--- config.mk ---
export PLATFORM = ihp-sg13g2
export DESIGN_NAME = branch_predictor_unit
export DESIGN_NICKNAME = d
export VERILOG_FILES = /design/src/rtl/branch_predictor_unit.sv
export SDC_FILE = /design/constraint.sdc
export NUM_CORES = 1
export LEC_CHECK = 0
export BUFFER_PORTS_ARGS = -buffer_cell sg13g2_buf_2
export CORE_UTILIZATION = 30
export CTS_CLUSTER_DIAMETER = 150
export CTS_CLUSTER_SIZE = 5
export DETAILED_ROUTE_END_ITERATION = 8
export PLACE_DENSITY = 0.47
export SETUP_SLACK_MARGIN = 0.3
export SYNTH_ARGS = -nofsm -noshare
export SYNTH_HDL_FRONTEND = slang
export SYNTH_SLANG_ARGS = --single-unit
--- constraint.sdc ---
create_clock -name clk_i -period 5 [get_ports clk_i]
set_input_delay 1 -clock clk_i [delete_from_list [all_inputs] [get_ports clk_i]]
set_output_delay 1 -clock clk_i [all_outputs]
set_load 0.02 [all_outputs]
--- src/rtl/branch_predictor_unit.sv ---
// Branch predictor: direct-mapped BTB plus a table of saturating direction
// counters (PHT). Lookup is purely combinational from the registered
// tables. Updates from the execute stage are written on the clock edge.
//
// Optional feature macro: GSHARE_EN
//   undefined : bimodal PHT indexing, ghr_o tied to zero, no history register
//   defined   : gshare PHT indexing (pc index XOR global history)
module branch_predictor_unit #(
    parameter int Width   = 32,
    parameter int Entries = 16,
    parameter int TagW    = 4,
    parameter int CntBits = 2,
    parameter int GhrBits = 4
) (
    input  logic               clk_i,
    input  logic               rst_ni,
    input  logic [Width-1:0]   pc_i,
    output logic               hit_o,
    output logic               pred_taken_o,
    output logic [Width-1:0]   pred_target_o,
    output logic [GhrBits-1:0] ghr_o,
    input  logic               upd_valid_i,
    input  logic [Width-1:0]   upd_pc_i,
    input  logic               upd_taken_i,
    input  logic [Width-1:0]   upd_target_i,
    input  logic               upd_pred_i,
    input  logic [GhrBits-1:0] upd_ghr_i,
    output logic [31:0]        mispred_cnt_o
);

    localparam int IdxW = $clog2(Entries);

    // Weakly not-taken: just below the taken threshold.
    localparam logic [CntBits-1:0] CntInit = CntBits'((1 << (CntBits - 1)) - 1);
    localparam logic [CntBits-1:0] CntMax  = {CntBits{1'b1}};

    // Saturating up/down step of a direction counter.
    function automatic logic [CntBits-1:0] sat_step(input logic [CntBits-1:0] cnt,
                                                    input logic               up);
        logic [CntBits-1:0] res;
        res = cnt;
        if (up) begin
            if (cnt != CntMax) res = cnt + CntBits'(1);
        end else begin
            if (cnt != '0) res = cnt - CntBits'(1);
        end
        return res;
    endfunction

    // Saturating increment of the 32-bit misprediction counter.
    function automatic logic [31:0] sat_inc32(input logic [31:0] cnt);
        logic [31:0] res;
        res = cnt;
        if (cnt != 32'hFFFF_FFFF) res = cnt + 32'd1;
        return res;
    endfunction

    // Table storage
    logic [Entries-1:0] r_btb_vld;
    logic [TagW-1:0]    r_btb_tag [Entries];
    logic [Width-1:0]   r_btb_tgt [Entries];
    logic [CntBits-1:0] r_pht     [Entries];
    logic [31:0]        r_mispred;

    // Address fields
    logic [IdxW-1:0] w_lk_idx;
    logic [TagW-1:0] w_lk_tag;
    logic [IdxW-1:0] w_up_idx;
    logic [TagW-1:0] w_up_tag;
    logic [IdxW-1:0] w_lk_pht_idx;
    logic [IdxW-1:0] w_up_pht_idx;
    logic            w_hit;
    logic            w_alloc;
    logic            w_mispred;
    logic            w_unused_upc;

    assign w_lk_idx = pc_i[IdxW+1:2];
    assign w_lk_tag = pc_i[IdxW+TagW+1:IdxW+2];
    assign w_up_idx = upd_pc_i[IdxW+1:2];
    assign w_up_tag = upd_pc_i[IdxW+TagW+1:IdxW+2];

    // Byte-offset bits and address bits above the tag do not take part.
    assign w_unused_upc = ^upd_pc_i;

    assign w_alloc   = upd_valid_i & upd_taken_i;
    assign w_mispred = upd_valid_i & (upd_taken_i != upd_pred_i);

`ifdef GSHARE_EN
    logic [GhrBits-1:0] r_ghr;

    // Global history: shift in each resolved direction, oldest bit falls off.
    always_ff @(posedge clk_i or negedge rst_ni) begin
        if (!rst_ni) begin
            r_ghr <= '0;
        end else if (upd_valid_i) begin
            r_ghr <= (r_ghr << 1) | GhrBits'(upd_taken_i);
        end
    end

    // Lookup hashes with the live history; update hashes with the snapshot
    // that travelled with the instruction so both hit the same counter.
    assign w_lk_pht_idx = w_lk_idx ^ IdxW'(r_ghr);
    assign w_up_pht_idx = w_up_idx ^ IdxW'(upd_ghr_i);
    assign ghr_o        = r_ghr;
`else
    logic w_unused_ghr;

    assign w_unused_ghr = ^upd_ghr_i;
    assign w_lk_pht_idx = w_lk_idx;
    assign w_up_pht_idx = w_up_idx;
    assign ghr_o        = '0;
`endif

    // PHT counters: reset to weakly not-taken, saturating step on each update.
    always_ff @(posedge clk_i or negedge rst_ni) begin
        if (!rst_ni) begin
            for (int i = 0; i < Entries; i++) begin
                r_pht[i] <= CntInit;
            end
        end else if (upd_valid_i) begin
            r_pht[w_up_pht_idx] <= sat_step(r_pht[w_up_pht_idx], upd_taken_i);
        end
    end

    // BTB valid bits: cleared by reset, set when a taken branch allocates.
    always_ff @(posedge clk_i or negedge rst_ni) begin
        if (!rst_ni) begin
            r_btb_vld <= '0;
        end else if (w_alloc) begin
            r_btb_vld[w_up_idx] <= 1'b1;
        end
    end

    // BTB tag/target payload: no reset, only meaningful behind a valid bit.
    always_ff @(posedge clk_i) begin
        if (rst_ni && w_alloc) begin
            r_btb_tag[w_up_idx] <= w_up_tag;
            r_btb_tgt[w_up_idx] <= upd_target_i;
        end
    end

    // Misprediction counter, saturating at all-ones.
    always_ff @(posedge clk_i or negedge rst_ni) begin
        if (!rst_ni) begin
            r_mispred <= '0;
        end else if (w_mispred) begin
            r_mispred <= sat_inc32(r_mispred);
        end
    end

    // Combinational lookup from the registered tables.
    assign w_hit         = r_btb_vld[w_lk_idx] && (r_btb_tag[w_lk_idx] == w_lk_tag);
    assign hit_o         = w_hit;
    assign pred_taken_o  = w_hit & r_pht[w_lk_pht_idx][CntBits-1];
    assign pred_target_o = w_hit ? r_btb_tgt[w_lk_idx] : (pc_i + Width'(4));
    assign mispred_cnt_o = r_mispred;

endmodule

# After elaboration in Yosys (flattened, before gate mapping)
# Memories as Yosys holds them, arrays and structs flattened.
# Cells that the tools add are included.
dict set report totals {
  rom_bits 0
  mem_count 2
  ff_bits 80
  latch_bits 0
  ramBits 576
}
dict set report op_classes {
  n_reduce_logical 6
  order_cmp 6
  addsub 4
  n_mux 20
  bitwise_logic 6
  multipliers 0
  div_mod_pow 0
  n_eq_ne 4
  shift 0
}
# name words width rd rd_ports_with_merged_regs write_ports line_no
set mem_list {}
lappend mem_list {r_btb_tgt 16 32 1 0 1 61} ;# logic [Width-1:0] r_btb_tgt [Entries];
lappend mem_list {r_btb_tag 16 4 1 0 1 60} ;# logic [TagW-1:0] r_btb_tag [Entries];
# op n
set ops {}
lappend ops {{$add 32x1->32 const B} 1}
lappend ops {{$add 32x3->32 const B} 1}
lappend ops {{$bwmux 32} 1}
lappend ops {{$mux 32} 1}
lappend ops {{$ne 32x32->1 const B} 1}
lappend ops {{$mux 2} 9}
lappend ops {{$bmux 2 s4} 2}
lappend ops {{$or 16x16->16} 1}
lappend ops {{$ge 5x5->1 const B} 2}
lappend ops {{$lt 4x5->1 const B} 2}
lappend ops {{$not 4->5} 2}
lappend ops {{$demux 2 s4} 1}
lappend ops {{$lt 5x1->1 const B} 1}
lappend ops {{$bmux 1 s4} 1}
lappend ops {{$demux 1 s4} 1}
lappend ops {{$eq 4x4->1} 1}
lappend ops {{$ge 4x1->1 const B} 1}
lappend ops {{$logic_and 1x1->1} 4}
lappend ops {{$mux 1} 4}
lappend ops {{$and 1x1->1} 3}
lappend ops {{$add 2x1->2 const B} 1}
lappend ops {{$ne 2x2->1 const B} 1}
lappend ops {{$reduce_and 2->1} 1}
lappend ops {{$reduce_bool 2->1} 1}
lappend ops {{other kinds (2)} 2}

# Logic depth before layout (Yosys ltp)
# Gate-level depths: netlist of run 1.
dict set report depth {
  depth_word 9
  depth_mapped 11
}

# Least setup slack after synthesis of run 1
# No wires, ideal clock.
dict set report synth_timing {
  path_type {input-to-output}
  startpoint {input port pc_i[5]}
  endpoint {output port pred_target_o[29]}
  path_slack_ps 1683
  path_stages 11
  arrival_ps 2317
  path_cell_list {buf_8 -> and4_1 -> buf_8 -> and4_1 -> buf_8 -> nand4_1 -> buf_4 -> nor4_2 -> nand3_1 -> xnor2_1 -> mux2_1}
}
dict set report synth_via {
  elab_chain_len 4
}
# element line_no
set synth_lines {}
lappend synth_lines {{start, declared} 17} ;# input logic [Width-1:0] pc_i,
lappend synth_lines {{parallel branches: the longest is 3 deep, another holds $add 32x3->32} --}
lappend synth_lines {{$mux 32 *} 155} ;# assign pred_target_o = w_hit ? r_btb_tgt[w_lk_idx] : (pc_i + Width'(4));
lappend synth_lines {{end, declared} 20} ;# output logic [Width-1:0] pred_target_o,
# Every way passes the cells marked *. The select of a mux whose other input is x is not followed.

# Worst setup path after layout of run 1
dict set report layout_timing {
  startpoint {input port pc_i[3]}
  endpoint {output port pred_target_o[19]}
}
# The elaborated chain is that of the path after synthesis.

==> impl_metrics.csv, run 1 <==
group,metric,value,unit
cts,post-cts-setup-buffers,0,
cts,htree_levels,5,
sta,finalHoldViolCount,0,
logic_synthesis,avgSynthCellArea,28.2,sq um
cts,clkSinkCount,656,
floorplanning,core_area,186000,sq um
sta,fanout_violations,1,
critical_path,endpoint_kind,"output pin",
detailed_routing,ant_nets,0,
layout,nNetsFinal,3035,
floorplanning,pin_count,175,
worst_hold_path,hp-class,"flip-flop to flip-flop",
sta,fin_tns_setup,0,ns
cts,cts_hold_buf,0,
logic_synthesis,netlist_top_cells_count,"656 x dfrbpq_1, 650 x mux2_1, 196 x mux4_1",
sta,rsz0062_at_grt,"false",
detailed_routing,wl_per_cell,40.1,um
global_route,grt_overflow,0,
sta,fin_crit_sh,0.880,
power,p_total,0.0172,W
layout,final_area,70000,sq um
critical_path,cp_top_family,"buffers and inverters",
logic_synthesis,ys_types,36,
sta,finalMaxSlewViolations,0,
sta,max_slew_margin,0.465,
critical_path,path_cells,"buf_2, buf_1, buf_1, buf_1, buf_1, buf_1, mux4_1, mux4_1, mux2_1, buf_2",
sta,fin_skew,0.00381,ns
placement,port_buffers,142,
detailed_routing,drt_iter0_drc,695,
detailed_routing,routed_via_density,6.08,
detailed_routing,postRouteWirelength,118,mm
cts,cts_buffers,181,
sta,setup_viol,0,
critical_path,cp.required,4.00,ns
detailed_routing,dr_total_vias,17843,
cts,clkTransAtPathRegs,0.02,ns
critical_path,cp_max_fo,8,
logic_synthesis,syn_inst,1994,
global_route,antenna_found_initial,0,
critical_path,cp_num_buf_inv,7,
detailed_routing,first_pass_iters,4,
sta,worst_slack,0.599,ns
cts,insertion_delay,0.40,ns
power,p_per_area,245,nW/um^2
layout,drive_gt1_frac,0.121,
critical_path,crit_type,"input port to output pin",
outcome,status,"complete, but fails checks",
layout,diodes,0,
cts,cts.repair.resized,0,
detailed_routing,drc,0,
floorplanning,floorplan.initialDensity,0.302,
logic_synthesis,synthesis.area,56300,sq um
cts,cts_buffer_depth,4,
logic_synthesis,yosys_warnings,1,
cts,clockRootBuffer,"buf_16",
power,leakage,7810,nW
floorplanning,placementRows,114,
floorplanning,dieWidth,468,um
placement,placed_area,61600,sq um
floorplanning,tapCellCount,0,
placement,gp_congestion,0.458,
outcome,violations,"fanout limit",
sta,fmax,227,MHz
logic_synthesis,ys_seq_area_frac,0.571,
placement,pre_cts_ws,0.522,ns
critical_path,cpMostUsedCell,"buf_1",
detailed_routing,route.metal3.wl,54.5,mm
logic_synthesis,ys.flop_type,"dfrbpq_1",
sta,tightest_slew,1.34,ns
placement,dp_hpwl,86.0,mm
global_route,grt_pass1_wl,172,mm
cts,cts_tree,"built",
logic_synthesis,yosys-top-cells-area,"dfrbpq_1 57%, mux2_1 21%, mux4_1 13%, buf_1 1.6%, buf_2 1.3%",
detailed_routing,drt-metal2-wl,62.3,mm
global_route,grt_pass1_vias,20444,
critical_path,cp_slowest_cell,"buf_1",
logic_synthesis,synthMostInstantiatedCell,"dfrbpq_1",
logic_synthesis,ys_ff_latch,656,
critical_path,cp_slowest_stage_delay,0.36,ns
global_route,grtUsageTotal,0.0696,
global_route,grt_max_degree,17,
layout,area_growth,24.4,%
power,ir_drop,5.46,mV
critical_path,crit_path_start_kind,"input port",
logic_synthesis,synth.top_cell.area_share,0.571,
sta,post-route-min-period,4.40,ns
floorplanning,dieArea,219000,sq um
detailed_routing,metal4_length,761,um
job,cap_viol_max_count,0,
floorplanning,fp.dieH,468,um
logic_synthesis,synth_top_area_cell,"dfrbpq_1",
critical_path,worstPathArrival,3.40,ns
through the flow:
stage / instances / utilization / hold WS, ns
floorplan: 2572 / - / 0.264
CTS: 2934 / 0.376 / 0.282
global route: 2934 / 0.376 / 0.286
finish: 2934 / 0.376 / 0.281
detailed placement: 2747 / 0.330 / 0.276
global placement: 2747 / 0.330 / 0.271
cells by family (layout without fill, tap and decap cells):
| kind of cell | Yosys count | after routing | synth area share |
|---|---|---|---|
| other | 2 | 580 | 0.000258 |
| AO/OA/AOI/OAI | 29 | 29 | 0.00593 |
| buffers and inverters | 248 | 610 | 0.0392 |
| flip-flops | 656 | 656 | 0.571 |
| AND/OR/NAND/NOR | 151 | 151 | 0.0250 |
| multiplexers | 846 | 846 | 0.342 |
| XOR/XNOR | 62 | 62 | 0.0160 |
report_power, final:
group	internal, W	total [W]	switching (W)
Sequential	0.00816	0.00844	0.000280
Clock	0.00538	0.00745	0.00206
Combinational	0.000775	0.00128	0.000504
Total	0.0143	0.0172	0.00284
placed cells by master (no fill, tap or decap), types with 2 or more instances in the layout:
master / n
nand2b_1: 6
or3_1: 2
nand4_1: 9
o21ai_1: 5
nor3_2: 3
nor4_1: 2
dfrbpq_1: 656
a21o_1: 19
and4_1: 3
mux2_1: 650
mux4_1: 196
a21oi_1: 4
inv_1: 16
nor4_2: 3
buf_1: 250
nor3_1: 23
buf_2: 158
nand3_1: 17
xor2_1: 21
tiehi: 576
buf_16: 185
nor2_1: 25
nor2b_1: 9
nand2_1: 29
xnor2_1: 41
and2_1: 11
tielo: 4
and3_2: 4
worst paths after layout:
check	start	endpoint	slack [ns]	cells after the start
setup / recovery	pc_i[3]	pred_target_o[19]	0.60	10
hold / removal	r_btb_vld[2]$_DFFE_PN0P_	r_btb_vld[2]$_DFFE_PN0P_	0.28	1
setup reg to reg	mispred_cnt_o[26]$_DFFE_PN0P_	mispred_cnt_o[5]$_DFFE_PN0P_	3.37	7
hold reg to reg	r_btb_vld[2]$_DFFE_PN0P_	r_btb_vld[2]$_DFFE_PN0P_	0.28	1
max in group asynchronous	rst_ni	mispred_cnt_o[23]$_DFFE_PN0P_	3.18	5
min in group asynchronous	rst_ni	r_pht[13]$_DFFE_PN0P_	0.84	1
layer usage:
metal / part of all wire / global-route usage / vias up
Metal1: - / - / 9375
Metal2: 0.53 / 0.163 / 8383
Metal3: 0.46 / 0.119 / 85
Metal4: 0.0065 / 0.000189 / 0
Metal5: 0 / 0 / -
flip-flops by register name (all words and copies together), names as in the netlist:
register and flops:
r_btb_tgt 512, r_btb_tag 64, r_pht 32, mispred_cnt_o 32
r_btb_vld 16
area by class of cell:
type                       count  area, sq um
fill                       11009       116000
sequential                   656        32100
multi-input combinational   1088        21900
clock inverter                 1         5.44
timing repair buffer         408         3250
tie                          580         4210
clock buffer                 186         8420
inverter                      15         81.6
Note: power is estimated with default switching activity, not from simulation.
==> run 2: changes to the inputs <==
--- a/config.mk
+++ b/config.mk
@@ -6,6 +6,7 @@
 export NUM_CORES = 1
 export LEC_CHECK = 0
 export BUFFER_PORTS_ARGS = -buffer_cell sg13g2_buf_2
+export CORE_ASPECT_RATIO = 1.75
 export CORE_UTILIZATION = 30
 export CTS_CLUSTER_DIAMETER = 150
 export CTS_CLUSTER_SIZE = 5
==> run 2 against run 1 <==
The flow still finishes with violations (fanout limit). Sequential share of layout area hardly changed. Total power is 0.46% higher. Sequential cell count stayed put. Clock power is 0.7% higher. Combinational power hardly changed. Global-route usage is 0.55 points higher. Clock skew is 0.014 ns higher. Clock-buffer cell count stayed put. Maximum frequency is 0.27% lower. Sequential power hardly changed. Critical path type unchanged. Largest cell class unchanged. Highest routed layer is now Metal5.
==> impl_metrics.csv, run 2 (same netlist as run 1, synthesis figures left out) <==
group,metric,value,unit
critical_path,cp_slowest_cell,"buf_1",
layout,regMostFlops,"r_btb_tgt",
cts,clkTransAtPathRegs,0.02,ns
sta,fin_crit_sh,0.882,
power,leakage,7810,nW
layout,largest_reg_flops,512,
layout,largestRegisters,"r_btb_tgt (512), r_btb_tag (64)",
outcome,violations,"fanout limit",
power,power_frac_seq,0.490,
power,ir_drop,2.58,mV
floorplanning,pin_count,175,
cts,insertion_delay,0.41,ns
critical_path,cp.required,4.00,ns
global_route,grt_pass1_vias,20171,
sta,fmax,227,MHz
power,intPower,0.0143,W
layout,drive_gt1_frac,0.125,
detailed_routing,dr_total_vias,18067,
layout,layout.cells.non_filler,2928,
layout,multi_input_area,21900,sq um
global_route,grt_max_degree,17,
detailed_routing,first_pass_iters,4,
sta,tightest_slew,1.47,ns
critical_path,crit_type,"input port to output pin",
power,p_clk_frac,0.435,
cts,clockRootBuffer,"buf_16",
detailed_routing,drc,0,
sta,max_slew_margin,0.415,
critical_path,r2r-start,"mispred_cnt_o[27]$_DFFE_PN0P_",
power,switchingPower,0.00292,W
floorplanning,floorplan.initialDensity,0.302,
critical_path,path_cells,"buf_2, buf_1, buf_1, buf_1, buf_1, buf_1, mux4_1, mux4_1, mux2_1, buf_2",
layout,utilization,0.375,
cts,cts_tree,"built",
sta,post-route-min-period,4.41,ns
floorplanning,fp.dieH,608,um
cts,post-cts-setup-buffers,0,
cts,clkSinkCount,656,
critical_path,cp_max_fo,8,
global_route,grt_pass1_wl,181,mm
layout,nNetsFinal,3026,
floorplanning,placementRows,151,
job,cap_viol_max_count,0,
critical_path,cp_slowest_stage_delay,0.35,ns
detailed_routing,drt_iter0_drc,703,
layout,area_growth,24.4,%
detailed_routing,metal4_length,1.44,mm
worst_hold_path,hold_start,"r_btb_vld[4]$_DFFE_PN0P_",
placement,port_buffers,142,
layout,num-fill-cells,11076,
power,pwr-share-comb,0.075,
critical_path,regToRegSetupSlack,3.24,ns
placement,dp.cells,2738,
sta,finalHoldViolCount,0,
placement,gp_congestion,0.486,
worst_hold_path,holdPathStages,1,
cts,cts.repair.resized,0,
sta,setup_viol,0,
worst_hold_path,hp-class,"flip-flop to flip-flop",
cts,cts_buffer_depth,4,
floorplanning,dieArea,220000,sq um
floorplanning,dieWidth,362,um
cts,cts_hold_buf,0,
critical_path,worstRegToRegCells,7,
sta,rsz0062_at_grt,"false",
cts,htree_levels,5,
layout,final_cell_mix,"656 x dfrbpq_1, 650 x mux2_1, 576 x tiehi",
detailed_routing,ant_nets,0,
sta,finalMaxSlewViolations,0,
floorplanning,tapCellCount,0,
critical_path,crit_path_start_kind,"input port",
critical_path,cpMostUsedCell,"buf_1",
detailed_routing,route.metal3.wl,53.9,mm
detailed_routing,postRouteWirelength,127,mm
layout,regArea,32100,sq um
sta,fin_skew,0.0178,ns
outcome,status,"complete, but fails checks",
global_route,antenna_found_initial,1,
power,p_per_area,246,nW/um^2
sta,worst_slack,0.588,ns
critical_path,endpoint_kind,"output pin",
global_route,grt_overflow,0,
power,p_total,0.0172,W
detailed_routing,routed_via_density,6.17,
layout,mostFrequentLayoutCell,"dfrbpq_1",
critical_path,worstReg2RegEnd,"mispred_cnt_o[4]$_DFFE_PN0P_",
global_route,grtUsageTotal,0.0750,
power,p_sw_frac,0.169,
placement,dp_hpwl,92.8,mm
placement,pre_cts_ws,0.526,ns
detailed_routing,wl_per_cell,43.3,um
sta,fin_tns_setup,0,ns
floorplanning,core_area,187000,sq um
sta,fanout_violations,1,
cts,cts_buffers,181,
worst_hold_path,holdPathEnd,"r_btb_vld[4]$_DFFE_PN0P_",
detailed_routing,drt-metal2-wl,71.5,mm
critical_path,worstPathArrival,3.41,ns
run 2: cell count changes in the layout (fill, tap and decap cells not counted):
cell	change
buf_4	+5
buf_1	-20
antennanp	+3
buf_2	+6
run 2: layout make-up:
cell class | instances | area share
Clock inverter | 1 | 0.0000778
Tie cell | 580 | 0.0601
Clock buffer | 186 | 0.120
Inverter | 15 | 0.00117
Timing Repair Buffer | 399 | 0.0461
Sequential cell | 656 | 0.459
Antenna cell | 3 | 0.000233
Multi-Input combinational cell | 1088 | 0.313
run 2: worst max-delay path by stage:
| stage | start | cells after the start | to |
|---|---|---|---|
| 3_5_place_dp | pc_i[3] | 10 | pred_target_o[27] |
| 3_3_place_gp | pc_i[3] | 10 | pred_target_o[27] |
| 5_1_grt | pc_i[3] | 10 | pred_target_o[27] |
| 2_1_floorplan | pc_i[5] | 11 | pred_target_o[29] |
| 6_report | pc_i[3] | 10 | pred_target_o[27] |
| 4_1_cts | pc_i[3] | 10 | pred_target_o[27] |
run 2: worst max-delay path, delay by kind of cell:
kind	cells	cell delay [ns]
multiplexers	3	0.57
buffers and inverters	7	1.83
run 2: per-layer routing:
layer,track usage,vias up,share of wire
Metal1,-,9394,-
Metal3,0.116,151,0.43
Metal2,0.190,8516,0.56
Metal4,0.00103,6,0.011
Metal5,0,-,0.000071
run 2: through the flow:
| step | cell area, sq um | hold WS (ns) |
|---|---|---|
| after floorplan | 60500 | 0.264 |
| after global placement | 61600 | 0.272 |
| after detailed placement | 61600 | 0.276 |
| after CTS | 70000 | 0.282 |
| after global routing | 70000 | 0.296 |
| final | 70000 | 0.283 |
run 2: power by group through the flow:
| stage | logic, W | registers (W) | clock network (W) |
|---|---|---|---|
| after detailed placement | 0.00130 | 0.00850 | 0 |
| after CTS | 0.00131 | 0.00846 | 0.00757 |
| after floorplan | 0.00101 | 0.00840 | 0 |
| after global routing | 0.00142 | 0.00851 | 0.00780 |
| after global placement | 0.00128 | 0.00847 | 0 |
| final | 0.00130 | 0.00845 | 0.00750 |
